`config.mk`:
```
export PLATFORM = ihp-sg13g2
export DESIGN_NAME = templatized_alu_pipe
export DESIGN_NICKNAME = d
export VERILOG_FILES = /design/src/rtl/templatized_alu_pipe.sv
export SDC_FILE = /design/constraint.sdc
export NUM_CORES = 1
export LEC_CHECK = 0
export ABC_AREA = 0
export BUFFER_PORTS_ARGS = -buffer_cell sg13g2_buf_2
export CAP_MARGIN = 40
export CORE_MARGIN = 20
export CORE_UTILIZATION = 30
export DETAILED_ROUTE_END_ITERATION = 10
export GPL_TIMING_DRIVEN = 0
export PLACE_DENSITY_LB_ADDON = 0.2
export SYNTH_ARGS = -nofsm -noshare
export SYNTH_HDL_FRONTEND = slang
export SYNTH_SLANG_ARGS = --single-unit
```
`constraint.sdc`:
```
create_clock -name clk -period 2.5 [get_ports clk]
set_input_delay 0.5 -clock clk [delete_from_list [all_inputs] [get_ports clk]]
set_output_delay 0.5 -clock clk [all_outputs]
set_load 0.005 [all_outputs]
```
`src/rtl/templatized_alu_pipe.sv`:
```
// templatized_alu_pipe: WIDTH-generic two-stage ALU with valid/ready handshake.
// S1 latches the operands and opcode; the result is computed combinationally
// from S1 and captured in S2, which drives the output port together with the
// {Z,N,C,V} status flags and the illegal-opcode error bit. A carry register
// links consecutive add-group ops so ADDC/SUBB can chain multi-word arithmetic.
// WIDTH must be a power of two and at least 4; SH_W is derived from it.
module templatized_alu_pipe #(
   parameter int WIDTH = 16,
   parameter int SH_W  = $clog2(WIDTH)
) (
   input  logic             clk,
   input  logic             rst_n,
   input  logic             in_valid,
   output logic             in_ready,
   input  logic [WIDTH-1:0] A,
   input  logic [WIDTH-1:0] B,
   input  logic [3:0]       op,
   output logic             out_valid,
   input  logic             out_ready,
   output logic [WIDTH-1:0] out,
   output logic [3:0]       flags,
   output logic             err
);

   // Opcode groups, selected by op[3:2]
   localparam logic [1:0] GRP_ADD   = 2'b00;
   localparam logic [1:0] GRP_BOOL  = 2'b01;
   localparam logic [1:0] GRP_SHIFT = 2'b10;

   // Sub-opcodes within the bool and shift groups, selected by op[1:0]
   localparam logic [1:0] BOOL_AND  = 2'b00;
   localparam logic [1:0] BOOL_OR   = 2'b01;
   localparam logic [1:0] BOOL_XOR  = 2'b10;
   localparam logic [1:0] SH_SLL    = 2'b00;
   localparam logic [1:0] SH_SRL    = 2'b01;
   localparam logic [1:0] SH_SRA    = 2'b10;

   // ------------------------------------------------------------------
   // Pipeline state
   // ------------------------------------------------------------------
   logic             s1_valid_q, s1_valid_d;
   logic [WIDTH-1:0] s1_a_q,     s1_a_d;
   logic [WIDTH-1:0] s1_b_q,     s1_b_d;
   logic [3:0]       s1_op_q,    s1_op_d;

   logic             s2_valid_q, s2_valid_d;
   logic [WIDTH-1:0] out_q,      out_d;
   logic [3:0]       flags_q,    flags_d;
   logic             err_q,      err_d;

   logic             carry_q,    carry_d;

   // ------------------------------------------------------------------
   // Handshake
   // ------------------------------------------------------------------
   logic s1_adv;
   logic accept;

   // S1 moves into S2 whenever S2 is empty or is being drained this cycle;
   // in_ready therefore depends combinationally on out_ready.
   assign s1_adv    = s1_valid_q & (~s2_valid_q | out_ready);
   assign in_ready  = ~s1_valid_q | s1_adv;
   assign accept    = in_valid & in_ready;
   assign out_valid = s2_valid_q;
   assign out       = out_q;
   assign flags     = flags_q;
   assign err       = err_q;

   // ------------------------------------------------------------------
   // Execute datapath (operates on S1 contents)
   // ------------------------------------------------------------------
   logic [1:0]         grp;
   logic [1:0]         sub_op;
   logic [SH_W-1:0]    sh_amt;
   logic               arith_cin;
   logic [WIDTH:0]     add_sum;
   logic [WIDTH:0]     sub_diff;
   logic [WIDTH:0]     sll_ext;
   logic [WIDTH:0]     srl_ext;
   logic [WIDTH:0]     sra_ext;
   logic [2*WIDTH-1:0] rol_ext;

   assign grp    = s1_op_q[3:2];
   assign sub_op = s1_op_q[1:0];
   assign sh_amt = s1_b_q[SH_W-1:0];

   // op[1] selects the carry-chaining variants (ADDC/SUBB); op[0] selects subtract.
   assign arith_cin = s1_op_q[1] & carry_q;

   // One extra bit on the arithmetic results captures carry-out / borrow.
   assign add_sum  = {1'b0, s1_a_q} + {1'b0, s1_b_q} + {{WIDTH{1'b0}}, arith_cin};
   assign sub_diff = {1'b0, s1_a_q} - {1'b0, s1_b_q} - {{WIDTH{1'b0}}, arith_cin};

   // Shifts are done one bit wider than the operand so that the last bit
   // shifted out lands in the extra bit; with s==0 that bit is a zero filler.
   assign sll_ext = {1'b0, s1_a_q} << sh_amt;
   assign srl_ext = {s1_a_q, 1'b0} >> sh_amt;
   assign sra_ext = $signed({s1_a_q, 1'b0}) >>> sh_amt;
   // Rotate: shift a doubled copy and keep the upper half.
   assign rol_ext = {s1_a_q, s1_a_q} << sh_amt;

   logic [WIDTH-1:0] ex_res;
   logic             ex_c;
   logic             ex_v;
   logic             ex_err;
   logic             ex_z;
   logic             ex_n;

   // Result and flag computation for the op held in S1
   always_comb begin
      ex_res = '0;
      ex_c   = 1'b0;
      ex_v   = 1'b0;
      ex_err = 1'b0;
      case (grp)
         GRP_ADD: begin
            if (!s1_op_q[0]) begin
               ex_res = add_sum[WIDTH-1:0];
               ex_c   = add_sum[WIDTH];
               ex_v   = (s1_a_q[WIDTH-1] == s1_b_q[WIDTH-1]) &&
                        (ex_res[WIDTH-1] != s1_a_q[WIDTH-1]);
            end else begin
               ex_res = sub_diff[WIDTH-1:0];
               ex_c   = sub_diff[WIDTH];
               ex_v   = (s1_a_q[WIDTH-1] != s1_b_q[WIDTH-1]) &&
                        (ex_res[WIDTH-1] != s1_a_q[WIDTH-1]);
            end
         end
         GRP_BOOL: begin
            case (sub_op)
               BOOL_AND: ex_res = s1_a_q & s1_b_q;
               BOOL_OR:  ex_res = s1_a_q | s1_b_q;
               BOOL_XOR: ex_res = s1_a_q ^ s1_b_q;
               default:  ex_res = ~s1_a_q;
            endcase
         end
         GRP_SHIFT: begin
            case (sub_op)
               SH_SLL: begin
                  ex_res = sll_ext[WIDTH-1:0];
                  ex_c   = sll_ext[WIDTH];
               end
               SH_SRL: begin
                  ex_res = srl_ext[WIDTH:1];
                  ex_c   = srl_ext[0];
               end
               SH_SRA: begin
                  ex_res = sra_ext[WIDTH:1];
                  ex_c   = sra_ext[0];
               end
               default: begin
                  ex_res = rol_ext[2*WIDTH-1:WIDTH];
                  ex_c   = (sh_amt != '0) & rol_ext[WIDTH];
               end
            endcase
         end
         default: begin
            ex_err = 1'b1;
         end
      endcase
      // An illegal op reports all-zero flags, so Z is suppressed for it.
      ex_z = ~ex_err & (ex_res == '0);
      ex_n = ex_res[WIDTH-1];
   end

   // ------------------------------------------------------------------
   // Next-state logic
   // ------------------------------------------------------------------

   // S1: load on acceptance, empty out once the op has moved on to S2
   always_comb begin
      s1_valid_d = s1_valid_q;
      s1_a_d     = s1_a_q;
      s1_b_d     = s1_b_q;
      s1_op_d    = s1_op_q;
      if (accept) begin
         s1_valid_d = 1'b1;
         s1_a_d     = A;
         s1_b_d     = B;
         s1_op_d    = op;
      end else if (s1_adv) begin
         s1_valid_d = 1'b0;
      end
   end

   // S2: capture the executed result; hold it while the consumer stalls
   always_comb begin
      s2_valid_d = s2_valid_q;
      out_d      = out_q;
      flags_d    = flags_q;
      err_d      = err_q;
      if (s1_adv) begin
         s2_valid_d = 1'b1;
         out_d      = ex_res;
         flags_d    = {ex_z, ex_n, ex_c, ex_v};
         err_d      = ex_err;
      end else if (out_ready) begin
         s2_valid_d = 1'b0;
      end
   end

   // Carry register: only add-group ops leaving S1 update it
   always_comb begin
      carry_d = carry_q;
      if (s1_adv && (grp == GRP_ADD)) begin
         carry_d = ex_c;
      end
   end

   // ------------------------------------------------------------------
   // Registers
   // ------------------------------------------------------------------

   // Stage 1 input register
   always_ff @(posedge clk or negedge rst_n) begin
      if (!rst_n) begin
         s1_valid_q <= 1'b0;
         s1_a_q     <= '0;
         s1_b_q     <= '0;
         s1_op_q    <= '0;
      end else begin
         s1_valid_q <= s1_valid_d;
         s1_a_q     <= s1_a_d;
         s1_b_q     <= s1_b_d;
         s1_op_q    <= s1_op_d;
      end
   end

   // Stage 2 result/flags register, drives the output port
   always_ff @(posedge clk or negedge rst_n) begin
      if (!rst_n) begin
         s2_valid_q <= 1'b0;
         out_q      <= '0;
         flags_q    <= '0;
         err_q      <= 1'b0;
      end else begin
         s2_valid_q <= s2_valid_d;
         out_q      <= out_d;
         flags_q    <= flags_d;
         err_q      <= err_d;
      end
   end

   // Carry chain register
   always_ff @(posedge clk or negedge rst_n) begin
      if (!rst_n) begin
         carry_q <= 1'b0;
      end else begin
         carry_q <= carry_d;
      end
   end

endmodule

```
# After elaboration in Yosys (flattened, before gate mapping)
# Cells that the tools add are included.
# word_totals
regBits	60
out_inout_bits	23
word_cells	62
# op_classes
n_addsub	4
n_eq_ne	8
shifts	4
muxes	14
n_bitwise	13
reduce_logical	10
# ops
cell	n
case mux 16 bit (3 select lines)	3
<< shifter 32 x 4 -> 32 bit	1
adder 16 x 16 -> 17 bit	1
adder 17 x 1 -> 17 bit	1
<< shifter 16 x 4 -> 17 bit	1
right shift 17 x 4 -> 17 bit	1
>>> shifter 17 x 4 -> 17 bit	1
subtractor 16 x 16 -> 17 bit	1
subtractor 17 x 1 -> 17 bit	1
bitwise AND 16 bit	1
logical NOT 16 bit	1
two-way mux 16 bit	1
NOT 16 bit	1
OR 16 bit	1
bitwise XOR 16 bit	1
two-way mux 1 bit	8
bitwise AND 1 bit	5
== test 2 x 1 -> 1 bit, second input constant	2
== test 2 bit, second input constant	2
logical NOT 2 bit	2
nonzero test 2 bit	2
nonzero test 4 bit	1
logical AND 1 bit	3
!= test 1 bit	3
other kinds (6)	8

# Longest topological paths before layout
# Gate-level depths: netlist (run 1).
# logic_depth
ltp_word	6
depth_mapped	15
mapped_depth_nobuf	11

# Worst setup path before layout (run 1)
# OpenSTA, ideal clock, no wires.
# synth_timing
path_kind	register to register
from	register s1_op_q[1]
to	register flags_q[3], in the netlist flags[3]
arrival_time_ns	1.884
t_required_ns	2.372
path_slack_ns	0.487
path_stages_with_launch	15
period_less_slack_ns	2.013
path_cell_list	dfrbpq_1 > buf_2 > and2_1 > buf_1 > a221oi_1 > nand4_1 > a21o_1 > buf_1 > a221oi_1 > nor4_1 > nor4_1 > xor2_1 > a221oi_1 > nand4_1 > o21ai_1
# synth_via
elab_chain_len	6
# synth_rtl
element	line_no	text
start, declared	44	logic [3:0] s1_op_q, s1_op_d;
start signal, assigned	225	s1_op_q <= s1_op_d;
bitwise AND 1 bit	88	assign arith_cin = s1_op_q[1] & carry_q;
adder 17 x 1 -> 17 bit or subtractor 17 x 1 -> 17 bit (tied branches)	91, 92	
two-way mux 16 bit	117	if (!s1_op_q[0]) begin
case mux 16 bit (3 select lines) *	115	case (grp)
logical NOT 16 bit *	162	ex_z = ~ex_err & (ex_res == '0);
bitwise AND 1 bit *	162	
end signal, assigned	239	flags_q <= flags_d;
end, declared	48	logic [3:0] flags_q, flags_d;
# Every way passes the cells marked *; elsewhere a longest branch is shown, timed or not.
# A chain may end at the register's enable or synchronous reset.

# Final worst setup path (run 1)
# Same ends and word-level chain as after synthesis.

==> metrics.txt, run 1 <==
number of global-route vias before repair=roughly 8000; max frequency=0.408 GHz; CTS root buf=buf_8; static leakage=1.67 uW; Slew @ Worst Pin=463 ps; PwrDens=378 nW/um2; final antenna-violating net count=0; clock transition at the registers of the reported paths=around 30 ps; H-tree depth=4; Pwr Total=5850 uW; number of I/O port buffers=62; Metal4 routed WL=3.33 mm; Fillers=2695; sequential power share=between 20% and 30%; GPL Wtd Cong=0.553; Initial Util=30.7%; total routed wirelength=43.3 mm; crit path capture type=flop; post-synthesis cell area=roughly 13000 um2; worst setup path category=flop to flop; FF-to-FF setup slack=50 ps; power share of the clock group=23.7%; synthesized area per cell=between 10 and 15 um2; grt ovf=0; max-fanout violation count=1; Hold WS=283 ps; Sw Ratio=35.8%; crit path launch type=flop; syn nets=992; arrival time worst endpoint=2630 ps; Post-Synthesis Cells=approximately 950; worst skew pair latency=310 ps; drc violations=0; Die Footprint=59700 um2; Die H=244 um; worst r2r src=s1_op_q[1]; starting DRC count in detailed routing=700; Core ar.=40900 um2; mean number of vias per cell=a little over 7; R2R depth=16; post-synthesis sequential area ratio=between 20% and 30%; reg2reg end=flags[3]; Routed wire per std cell=37.0 um; Req. time, crit path=2670 ps; CTS Buffer Depth=2; num ports=63; Nets=1206; Psw=2100 uW; Yosys cell types=31; CTS tree=built; CTS sink cnt=59; peak supply drop=9800 uV; failing checks=fanout limit; period utilization=between 90% and 100%; # diodes=0; ratio of cells with drive above 1 in the final layout=17.2%; P&R area growth vs syn=23.6%; TritonCTS Buffers=17; largest net degree at the start of global routing=17; Hold Crit Class=flop to flop; Max Slew Vio Count=0; Hold Vio Cnt, Final=0; Clock Skew=between 9 and 10 ps; outcome=finished, violations left; FP Rows=53; Synthesis Warnings=1; Max Cap Violations=0; Metal3 wire length=19.7 mm; relative slew slack=approximately 80%; final setup fails=0; Die W=244 um; combinational fraction of design power=48.7%; All-Layer GR Usage=9.62%; via count=roughly 8400; cell-internal power=3750 uW; setup TNS=0 ps; Tmin final=about 2500 ps; leading area contributor after synthesis=dfrbpq_1; Routed Metal2 length=between 20 and 25 mm; global-route wire length before repair=~62 mm; Critical path origin=s1_op_q[1]; post-synthesis register bit count=59; tap cells=0; CP Max Fanout=8; Critical Path End=flags[3]; area share of the largest cell type after synthesis=23.1%; Synth area leaders=dfrbpq_1 23%, mux2_1 14%, o21ai_1 6.7%, a21oi_1 5.3%, a221oi_1 5.1%; antenna violations before repair=0; DP HPWL=34.6 mm; Initial DRT Pass Iterations=5
through the flow:
stage	area (um2)	worst slack, ps	util [%]	instances
final	15500	46.3	37.9	1169
after global routing	15500	-19.5	37.9	1169
after CTS	15000	0.296	36.7	1151
after detailed placement	13700	-656	33.6	1105
after global placement	13100	-312	32.0	1014
after floorplan	12500	487	-	952
worst min path at each step:
stage | startpoint | endpoint | slack [ps] | cells after the start
5_1_grt | flags[3] | flags[3] | 300 | 2
2_1_floorplan | flags[3] | flags[3] | 270 | 2
4_1_cts | flags[3] | flags[3] | 290 | 2
6_report | flags[3] | flags[3] | 280 | 2
3_5_place_dp | flags[3] | flags[3] | 280 | 2
3_3_place_gp | out[4] | out[4] | 270 | 2
worst max-delay path: stages, from the launching register on:
cell	delay [ps]
dfrbpq_2	200
buf_8	90
buf_4	90
and2_2	120
buf_1	80
a22oi_1	90
nand4_1	130
buf_4	110
a21o_2	160
a221oi_1	240
nor4_1	90
nor4_1	190
xor2_1	180
a221oi_1	170
buf_2	130
nand4_1	160
o21ai_1	100
cell usage in the layout (no fill, tap or decap), types with 2 or more instances in the layout:
cell type  instances
nand2b_1          21
buf_2            108
inv_1             35
a21o_1            19
a22oi_1           29
buf_4             25
or2_1             13
nor3_1            28
a221oi_1          44
a21oi_2            3
buf_16            17
inv_2              5
or3_1              7
nor4_1             5
nor2_2             3
nor2_1            82
mux2_1            96
a21oi_1           70
dfrbpq_2           3
a21o_2             2
mux2_2             3
xor2_1            12
and3_1             6
nand3_1           31
dfrbpq_1          56
or4_1              6
buf_1            142
nor3_2             2
nand4_1            8
nand2_1           88
mux4_1            16
and4_1             2
and2_1            15
o21ai_1           92
nand3b_1           7
nor4_2             7
buf_8             20
xnor2_1           17
nor2b_1           21
power by group through the flow:
stage	Combinational [uW]	Clock (uW)	Sequential [uW]
4_1_cts	2660	1400	1610
3_3_place_gp	2390	0	1620
2_1_floorplan	1650	0	1610
3_5_place_dp	2510	0	1620
5_1_grt	3060	1440	1640
6_report	2850	1390	1620
timing repair:
| item | in CTS | in global routing |
|---|---|---|
| gates resized for setup | 73 | 65 |
| pin swaps | 19 | 33 |
| setup endpoints to repair | 16 | 10 |
| hold buffers | 0 | 0 |
| setup buffers | 25 | 24 |
| endpoints found under the hold margin | 0 | 0 |
cell families (layout without fill, tap and decap cells):
logic type | after synthesis | count (layout) | synth area share (%)
DFF | 59 | 59 | 23.1
and+or+nand+nor | 354 | 354 | 24.4
buffers and inverters | 136 | 353 | 8.31
xor gates and xnor gates | 29 | 29 | 3.36
muxes | 115 | 115 | 19.2
AOI/OAI and AO/OA | 259 | 259 | 21.7
metal layers:
layer   vias up  global-route usage (%)  share of wire [%]
Metal1     3913                       -                  -
Metal2     3976                    22.6                 46
Metal3      460                    16.0                 46
Metal4       18                   0.627                7.7
Metal5        -                       0               0.49
cell type report:
type | instances | area [um2] | share of cell area [%]
Clock inverter | 5 | 27.2 | 0.176
Buffer | 93 | 865 | 5.59
Clock buffer | 17 | 749 | 4.84
Inverter | 36 | 210 | 1.36
Multi-Input combinational cell | 757 | 8730 | 56.4
Timing Repair Buffer | 202 | 2000 | 12.9
Sequential cell | 59 | 2900 | 18.7
sequential cells by signal (all words and copies together) (netlist names):
name / count
s1_valid_q: 1
s1_op_q: 4
err: 1
carry_q: 1
out: 15
s1_a_q: 16
flags: 4
s1_b_q: 16
out_valid: 1
cell usage after synthesis:
cell	count
a21o_1	21
a21oi_1	73
a221oi_1	44
a22oi_1	29
and2_1	16
and3_1	6
and4_1	2
buf_1	74
buf_16	1
buf_2	20
buf_4	4
buf_8	1
dfrbpq_1	59
inv_1	36
mux2_1	99
mux4_1	16
nand2_1	88
nand2b_1	22
nand3_1	31
nand3b_1	7
nand4_1	8
nor2_1	85
nor2b_1	21
nor3_1	30
nor4_1	12
o21ai_1	92
or2_1	13
or3_1	7
or4_1	6
xnor2_1	17
xor2_1	12
Power figures use the tool's default switching activity.
==> run 2, diff against run 1 <==
==> constraint.sdc (replaced) <==
create_clock -name clk -period 2 [get_ports clk]
set_input_delay 0.4 -clock clk [delete_from_list [all_inputs] [get_ports clk]]
set_output_delay 0.4 -clock clk [all_outputs]
set_load 0.005 [all_outputs]
==> run 2 against run 1 <==
Sequential share of layout area fell by 1.4 points. The flow finishes with violations (fanout limit, setup timing). Die area is the same. Combinational power is 39% higher. Critical endpoint unchanged. Clock power increased by 24%. Total power increased by 32%. Sequential cell count did not move. Count of clock-buffer cells in the layout unchanged. Fmax grew 5.7%. Non-clock buffer count up 60. Hold slack lost 25 ps. Via count grew 4.5%. Utilization increased by 3.3 points.
==> metrics.txt, run 2 (synthesis gave the netlist of run 1 again) <==
peak supply drop=5800 uV (was 9800 uV); CP Max Fanout=5 (was 8); final setup fails=11 (was 0); reg2reg end=flags[3] (unchanged); worst hold path endpoint=s1_valid_q (was flags[3]); global-route wire length before repair=64.8 mm (was 62.5 mm); number of I/O port buffers=62 (unchanged); FP Rows=53 (unchanged); # diodes=0 (unchanged); Nets=1266 (was 1206); FF/Latch Area=2910 um2 (was 2900 um2); total routed wirelength=44.7 mm (was 43.3 mm); Clock Skew=14.3 ps (was 9.25 ps); starting DRC count in detailed routing=730 (was 700); mean number of vias per cell=7.12 (was 7.16); Placed Cells=1105 (unchanged); cell count of the worst hold path=2 (unchanged); worst skew pair latency=310 ps (about the same); Hold WS=258 ps (was 283 ps); CTS sink cnt=59 (unchanged); Slew @ Worst Pin=458 ps (was 463 ps); max frequency=0.431 GHz (was 0.408 GHz); Hold Crit Class=input port to flop (was flop to flop); num ports=63 (unchanged); worst hold start=in_valid (was flags[3]); failing checks=fanout limit, setup timing (was fanout limit); via count=8745 (was 8367); Metal3 wire length=20.1 mm (was 19.7 mm); Initial Util=30.7% (unchanged); outcome=finished, violations left (unchanged); Initial DRT Pass Iterations=5 (unchanged); worst setup margin=-322 ps (was 46.3 ps); relative slew slack=81.7% (was 81.5%); static leakage=1.61 uW (was 1.67 uW); grt ovf=0 (unchanged); Fillers=2620 (was 2695); CTS root buf=buf_8 (unchanged); FF-to-FF setup slack=-320 ps (was 50 ps); Max Cap Violations=0 (unchanged); DP HPWL=34.6 mm (about the same); clock transition at the registers of the reported paths=30 ps (about the same); TritonCTS Buffers=17 (unchanged); worst setup path category=flop to flop (unchanged); footprint of the multi-input gates=8840 um2 (was 8730 um2); H-tree depth=4 (unchanged); period utilization=116% (was 98.1%); number of global-route vias before repair=8428 (was 8112); Layout Cells excl Fill=1229 (was 1169); final antenna-violating net count=0 (unchanged); PwrDens=459 nW/um2 (was 378 nW/um2); largest net degree at the start of global routing=17 (unchanged); most frequent cells in the layout=161 x buf_1, 117 x buf_2, 96 x mux2_1 (was 142 x buf_1, 108 x buf_2, 96 x mux2_1); drc violations=0 (unchanged); Die Footprint=59700 um2 (unchanged); CTS tree=built (unchanged); Max Slew Vio Count=0 (unchanged); CTS Buffer Depth=2 (unchanged); GPL Wtd Cong=0.548 (was 0.553); Die W=244 um (unchanged); Req. time, crit path=2170 ps (was 2670 ps); max-fanout violation count=1 (unchanged); crit path capture type=flop (unchanged); arrival time worst endpoint=2490 ps (was 2630 ps); tap cells=0 (unchanged); Core ar.=40900 um2 (unchanged); Hold Vio Cnt, Final=0 (unchanged); ratio of cells with drive above 1 in the final layout=22.0% (was 17.2%); All-Layer GR Usage=9.88% (was 9.62%); Routed Metal2 length=20.4 mm (was 20.0 mm); Die H=244 um (unchanged); antenna violations before repair=0 (unchanged); P&R area growth vs syn=34.5% (was 23.6%); crit path launch type=flop (unchanged); commonest non-fill, non-tap cell in the layout=buf_1 (unchanged); RSZ-0062 raised after global routing=true; Metal4 routed WL=4.04 mm (was 3.33 mm); Routed wire per std cell=36.4 um (was 37.0 um); Tmin final=2320 ps (was 2450 ps); worst r2r src=s1_op_q[1] (unchanged); R2R depth=13 (was 16)
run 2: worst max-delay path, stage by stage (launching register included):
cell and delay (ps):
dfrbpq_2 200, buf_8 80, a21o_1 110, a221oi_1 200, a21o_2 210, a221oi_1 110
nor4_2 150, buf_2 130, nand3_1 110, a221oi_1 200, xnor2_1 150, a221oi_1 250
nand4_1 180, o21ai_1 130
run 2: power by group:
part	total, uW	internal (uW)	switching [uW]
logic	3950	1870	2090
clock network	1730	1210	527
registers	2050	1940	115
run 2: per-stage QoR:
stage                     TNS, ps  instance area, um2  util [%]  setup WS [ps]  power (uW)
final                       -1940               16800      41.2           -322        7740
after global routing        -3390               16800      41.2           -506        8130
after CTS                   -1900               16400      40.1           -292        7540
after detailed placement   -14750               13700      33.6          -1220        5150
after global placement      -6080               13100      32.0           -815        5010
after floorplan                 0               12500         -           17.8        4070
run 2: cell type report:
type	instances	area share, %
Clock inverter	5	0.162
Sequential cell	59	17.3
Multi-Input combinational cell	757	52.5
Clock buffer	17	4.45
Inverter	36	1.32
Timing Repair Buffer	268	17.7
Buffer	87	6.68
run 2: timing repair:
action                                  in CTS  in global routing
setup buffers                               96                 32
gates resized for setup                    220                 50
hold buffers                                 0                  0
endpoints found under the setup margin      21                 17
pin swaps                                   59                 58
run 2: worst max path at each step:
stage	cells past startpoint	end	start	slack, ps
2_1_floorplan	13	flags[3]	s1_b_q[1]	20
3_3_place_gp	13	flags[3]	s1_op_q[0]	-810
3_5_place_dp	16	flags[3]	s1_op_q[0]	-1220
4_1_cts	15	flags[3]	s1_op_q[1]	-290
5_1_grt	13	flags[3]	s1_a_q[13]	-510
6_report	13	flags[3]	s1_op_q[1]	-320
run 2: routing by layer:
metal,global-route usage [%],part of all wire (%)
Metal2,23.1,46
Metal3,16.1,45
Metal4,1.17,9.0
Metal5,0,0.43
==> run 3, diff against run 2 <==
--- a/config.mk
+++ b/config.mk
@@ -8,7 +8,8 @@
 export ABC_AREA = 0
 export BUFFER_PORTS_ARGS = -buffer_cell sg13g2_buf_2
 export CAP_MARGIN = 40
-export CORE_MARGIN = 20
+export CORE_ASPECT_RATIO = 1.25
+export CORE_MARGIN = 22
 export CORE_UTILIZATION = 30
 export DETAILED_ROUTE_END_ITERATION = 10
 export GPL_TIMING_DRIVEN = 0
==> run 3 against run 2 <==
Routed wire length is 3.4% higher. Critical endpoint unchanged. The flow still finishes with violations (fanout limit, setup timing). Critical path type unchanged. Utilization increased by 0.31 points. Sequential cell count unchanged. Clock skew hardly changed.
==> metrics.txt, run 3 (synthesis gave the netlist of run 1 again) <==
# diodes=0 (unchanged); worst skew pair latency=310 ps (about the same); P&R area growth vs syn=37.1% (was 34.5%); Die H=272 um (was 244 um); dpl cell area=13700 um2 (unchanged); H-tree depth=4 (unchanged); Tmin final=2280 ps (was 2320 ps); Die W=227 um (was 244 um); drc violations=0 (unchanged); CTS root buf=buf_8 (unchanged); Metal3 wire length=18.3 mm (was 20.1 mm); CTS tree=built (unchanged); max frequency=0.438 GHz (was 0.431 GHz); static leakage=1.63 uW (was 1.61 uW); final setup fails=16 (was 11); Routed wire per std cell=37.0 um (was 36.4 um); relative slew slack=80.7% (was 81.7%); Initial Util=30.3% (was 30.7%); most frequent cells in the layout=171 x buf_1, 122 x buf_2, 96 x mux2_1 (was 161 x buf_1, 117 x buf_2, 96 x mux2_1); Hold Crit Class=input port to flop (unchanged); tap cells=0 (unchanged); Core ar.=41400 um2 (was 40900 um2); arrival time worst endpoint=2460 ps (was 2490 ps); FP Rows=60 (was 53); Routed Metal2 length=21.7 mm (was 20.4 mm); Fillers=2648 (was 2620); Slew @ Worst Pin=485 ps (was 458 ps); global-route wire length before repair=66.4 mm (was 64.8 mm); largest net degree at the start of global routing=17 (unchanged); worst setup path category=flop to flop (unchanged); number of I/O port buffers=62 (unchanged); combinational fraction of design power=52.1% (was 51.1%); RSZ-0062 raised after global routing=true (unchanged); sequential power share=26.0% (was 26.5%); final instance area=17200 um2 (was 16800 um2); power share of the clock group=21.8% (was 22.4%); CP Max Fanout=7 (was 5); num ports=63 (unchanged); total routed wirelength=46.2 mm (was 44.7 mm); Die Footprint=61800 um2 (was 59700 um2); Initial DRT Pass Iterations=5 (unchanged); commonest non-fill, non-tap cell in the layout=buf_1 (unchanged); CP max stage delay=240 ps (was 250 ps); Psw=2790 uW (was 2730 uW); setup TNS=-2150 ps (was -1940 ps); via count=8951 (was 8745); Max Slew Vio Count=0 (unchanged); grt ovf=0 (unchanged); Max Cap Violations=0 (unchanged); period utilization=114% (was 116%); TritonCTS Buffers=17 (unchanged); final antenna-violating net count=0 (unchanged); crit path capture type=flop (unchanged); Nets=1287 (was 1266); Sw Ratio=35.3% (was 35.2%); cell-internal power=5120 uW (was 5010 uW); CP max-delay cell=a221oi_1 (unchanged); clock transition at the registers of the reported paths=30 ps (about the same); All-Layer GR Usage=9.85% (was 9.88%); outcome=finished, violations left (unchanged); crit path launch type=flop (unchanged); worst setup margin=-282 ps (was -322 ps); CP Cell Sequence=buf_8 -> buf_16 -> and2_2 -> buf_1 -> a22oi_1 -> nand4_1 -> buf_2 -> a21o_2 -> a221oi_1 -> nor4_2 -> nor4_2 -> xor2_1 -> a221oi_1 -> buf_2 -> nand4_1 -> o21ai_1 (was buf_8 -> a21o_1 -> a221oi_1 -> a21o_2 -> a221oi_1 -> nor4_2 -> buf_2 -> nand3_1 -> a221oi_1 -> xnor2_1 -> a221oi_1 -> nand4_1 -> o21ai_1); ratio of cells with drive above 1 in the final layout=23.7% (was 22.0%); starting DRC count in detailed routing=924 (was 730); Metal4 routed WL=6.22 mm (was 4.04 mm); Hold Vio Cnt, Final=0 (unchanged); PwrDens=461 nW/um2 (was 459 nW/um2); GPL Wtd Cong=0.511 (was 0.548); CTS sink cnt=59 (unchanged); CTS Buffer Depth=2 (unchanged); peak supply drop=7990 uV (was 5800 uV); Hold WS=257 ps (was 258 ps); CTS Hold Bufs=0 (unchanged); max-fanout violation count=1 (unchanged); DP HPWL=35.5 mm (was 34.6 mm); Clock Skew=14.7 ps (was 14.3 ps); Req. time, crit path=2180 ps (was 2170 ps); number of global-route vias before repair=8476 (was 8428); highest metal used=Metal5 (unchanged); failing checks=fanout limit, setup timing (unchanged); mean number of vias per cell=7.16 (was 7.12); antenna violations before repair=0 (unchanged)
run 3: final cells by class:
class / count / area (um2) / area share (%)
Multi-Input combinational cell: 757 / 8880 / 51.7
Inverter: 36 / 220 / 1.28
Buffer: 84 / 1130 / 6.59
Sequential cell: 59 / 2920 / 17.0
Timing Repair Buffer: 292 / 3260 / 19.0
Clock inverter: 5 / 27.2 / 0.158
Clock buffer: 17 / 749 / 4.36
run 3: stage by stage:
step	cells	total power, uW	setup slack (ps)	utilization [%]
5_1_grt	1250	8330	-433	41.5
2_1_floorplan	952	4070	17.8	-
4_1_cts	1230	7720	-220	40.6
3_3_place_gp	1014	5040	-840	31.6
6_report	1250	7920	-282	41.5
3_5_place_dp	1105	5190	-1270	33.2
run 3: routing by layer:
metal / vias up / track usage [%]
Metal1: 4086 / -
Metal4: 13 / 2.13
Metal2: 4180 / 25.2
Metal3: 672 / 13.7
Metal5: - / 0
run 3: worst paths after layout:
check	slack, ps	endpoint	from	cells past startpoint
max	-280	flags[3]	s1_op_q[1]	16
min	260	s1_valid_q	in_valid	2
max reg2reg	-280	flags[3]	s1_op_q[1]	16
min reg2reg	280	out[10]	out[10]	2
max in group asynchronous	610	s1_b_q[14]	rst_n	5
min in group asynchronous	490	s1_b_q[8]	rst_n	2
run 3: timing repair:
item / CTS / global route
endpoints found under the setup margin: 21 / 16
gates resized for setup: 261 / 39
setup buffers: 120 / 22
pin swaps: 83 / 48
run 3: power groups by stage:
stage / Combinational, uW / Clock (uW) / Sequential (uW)
2_1_floorplan: 2070 / 0 / 2010
3_3_place_gp: 3020 / 0 / 2020
3_5_place_dp: 3170 / 0 / 2020
4_1_cts: 3890 / 1770 / 2060
5_1_grt: 4410 / 1830 / 2080
6_report: 4130 / 1730 / 2060
run 3: worst max-delay path, delay by kind of cell, from the launching register on:
family	cells	cell delay, ps
xor gates and xnor gates	1	150
AOI/OAI and AO/OA	5	730
DFF	1	190
buffers and inverters	5	470
and+or+nand+nor	5	620
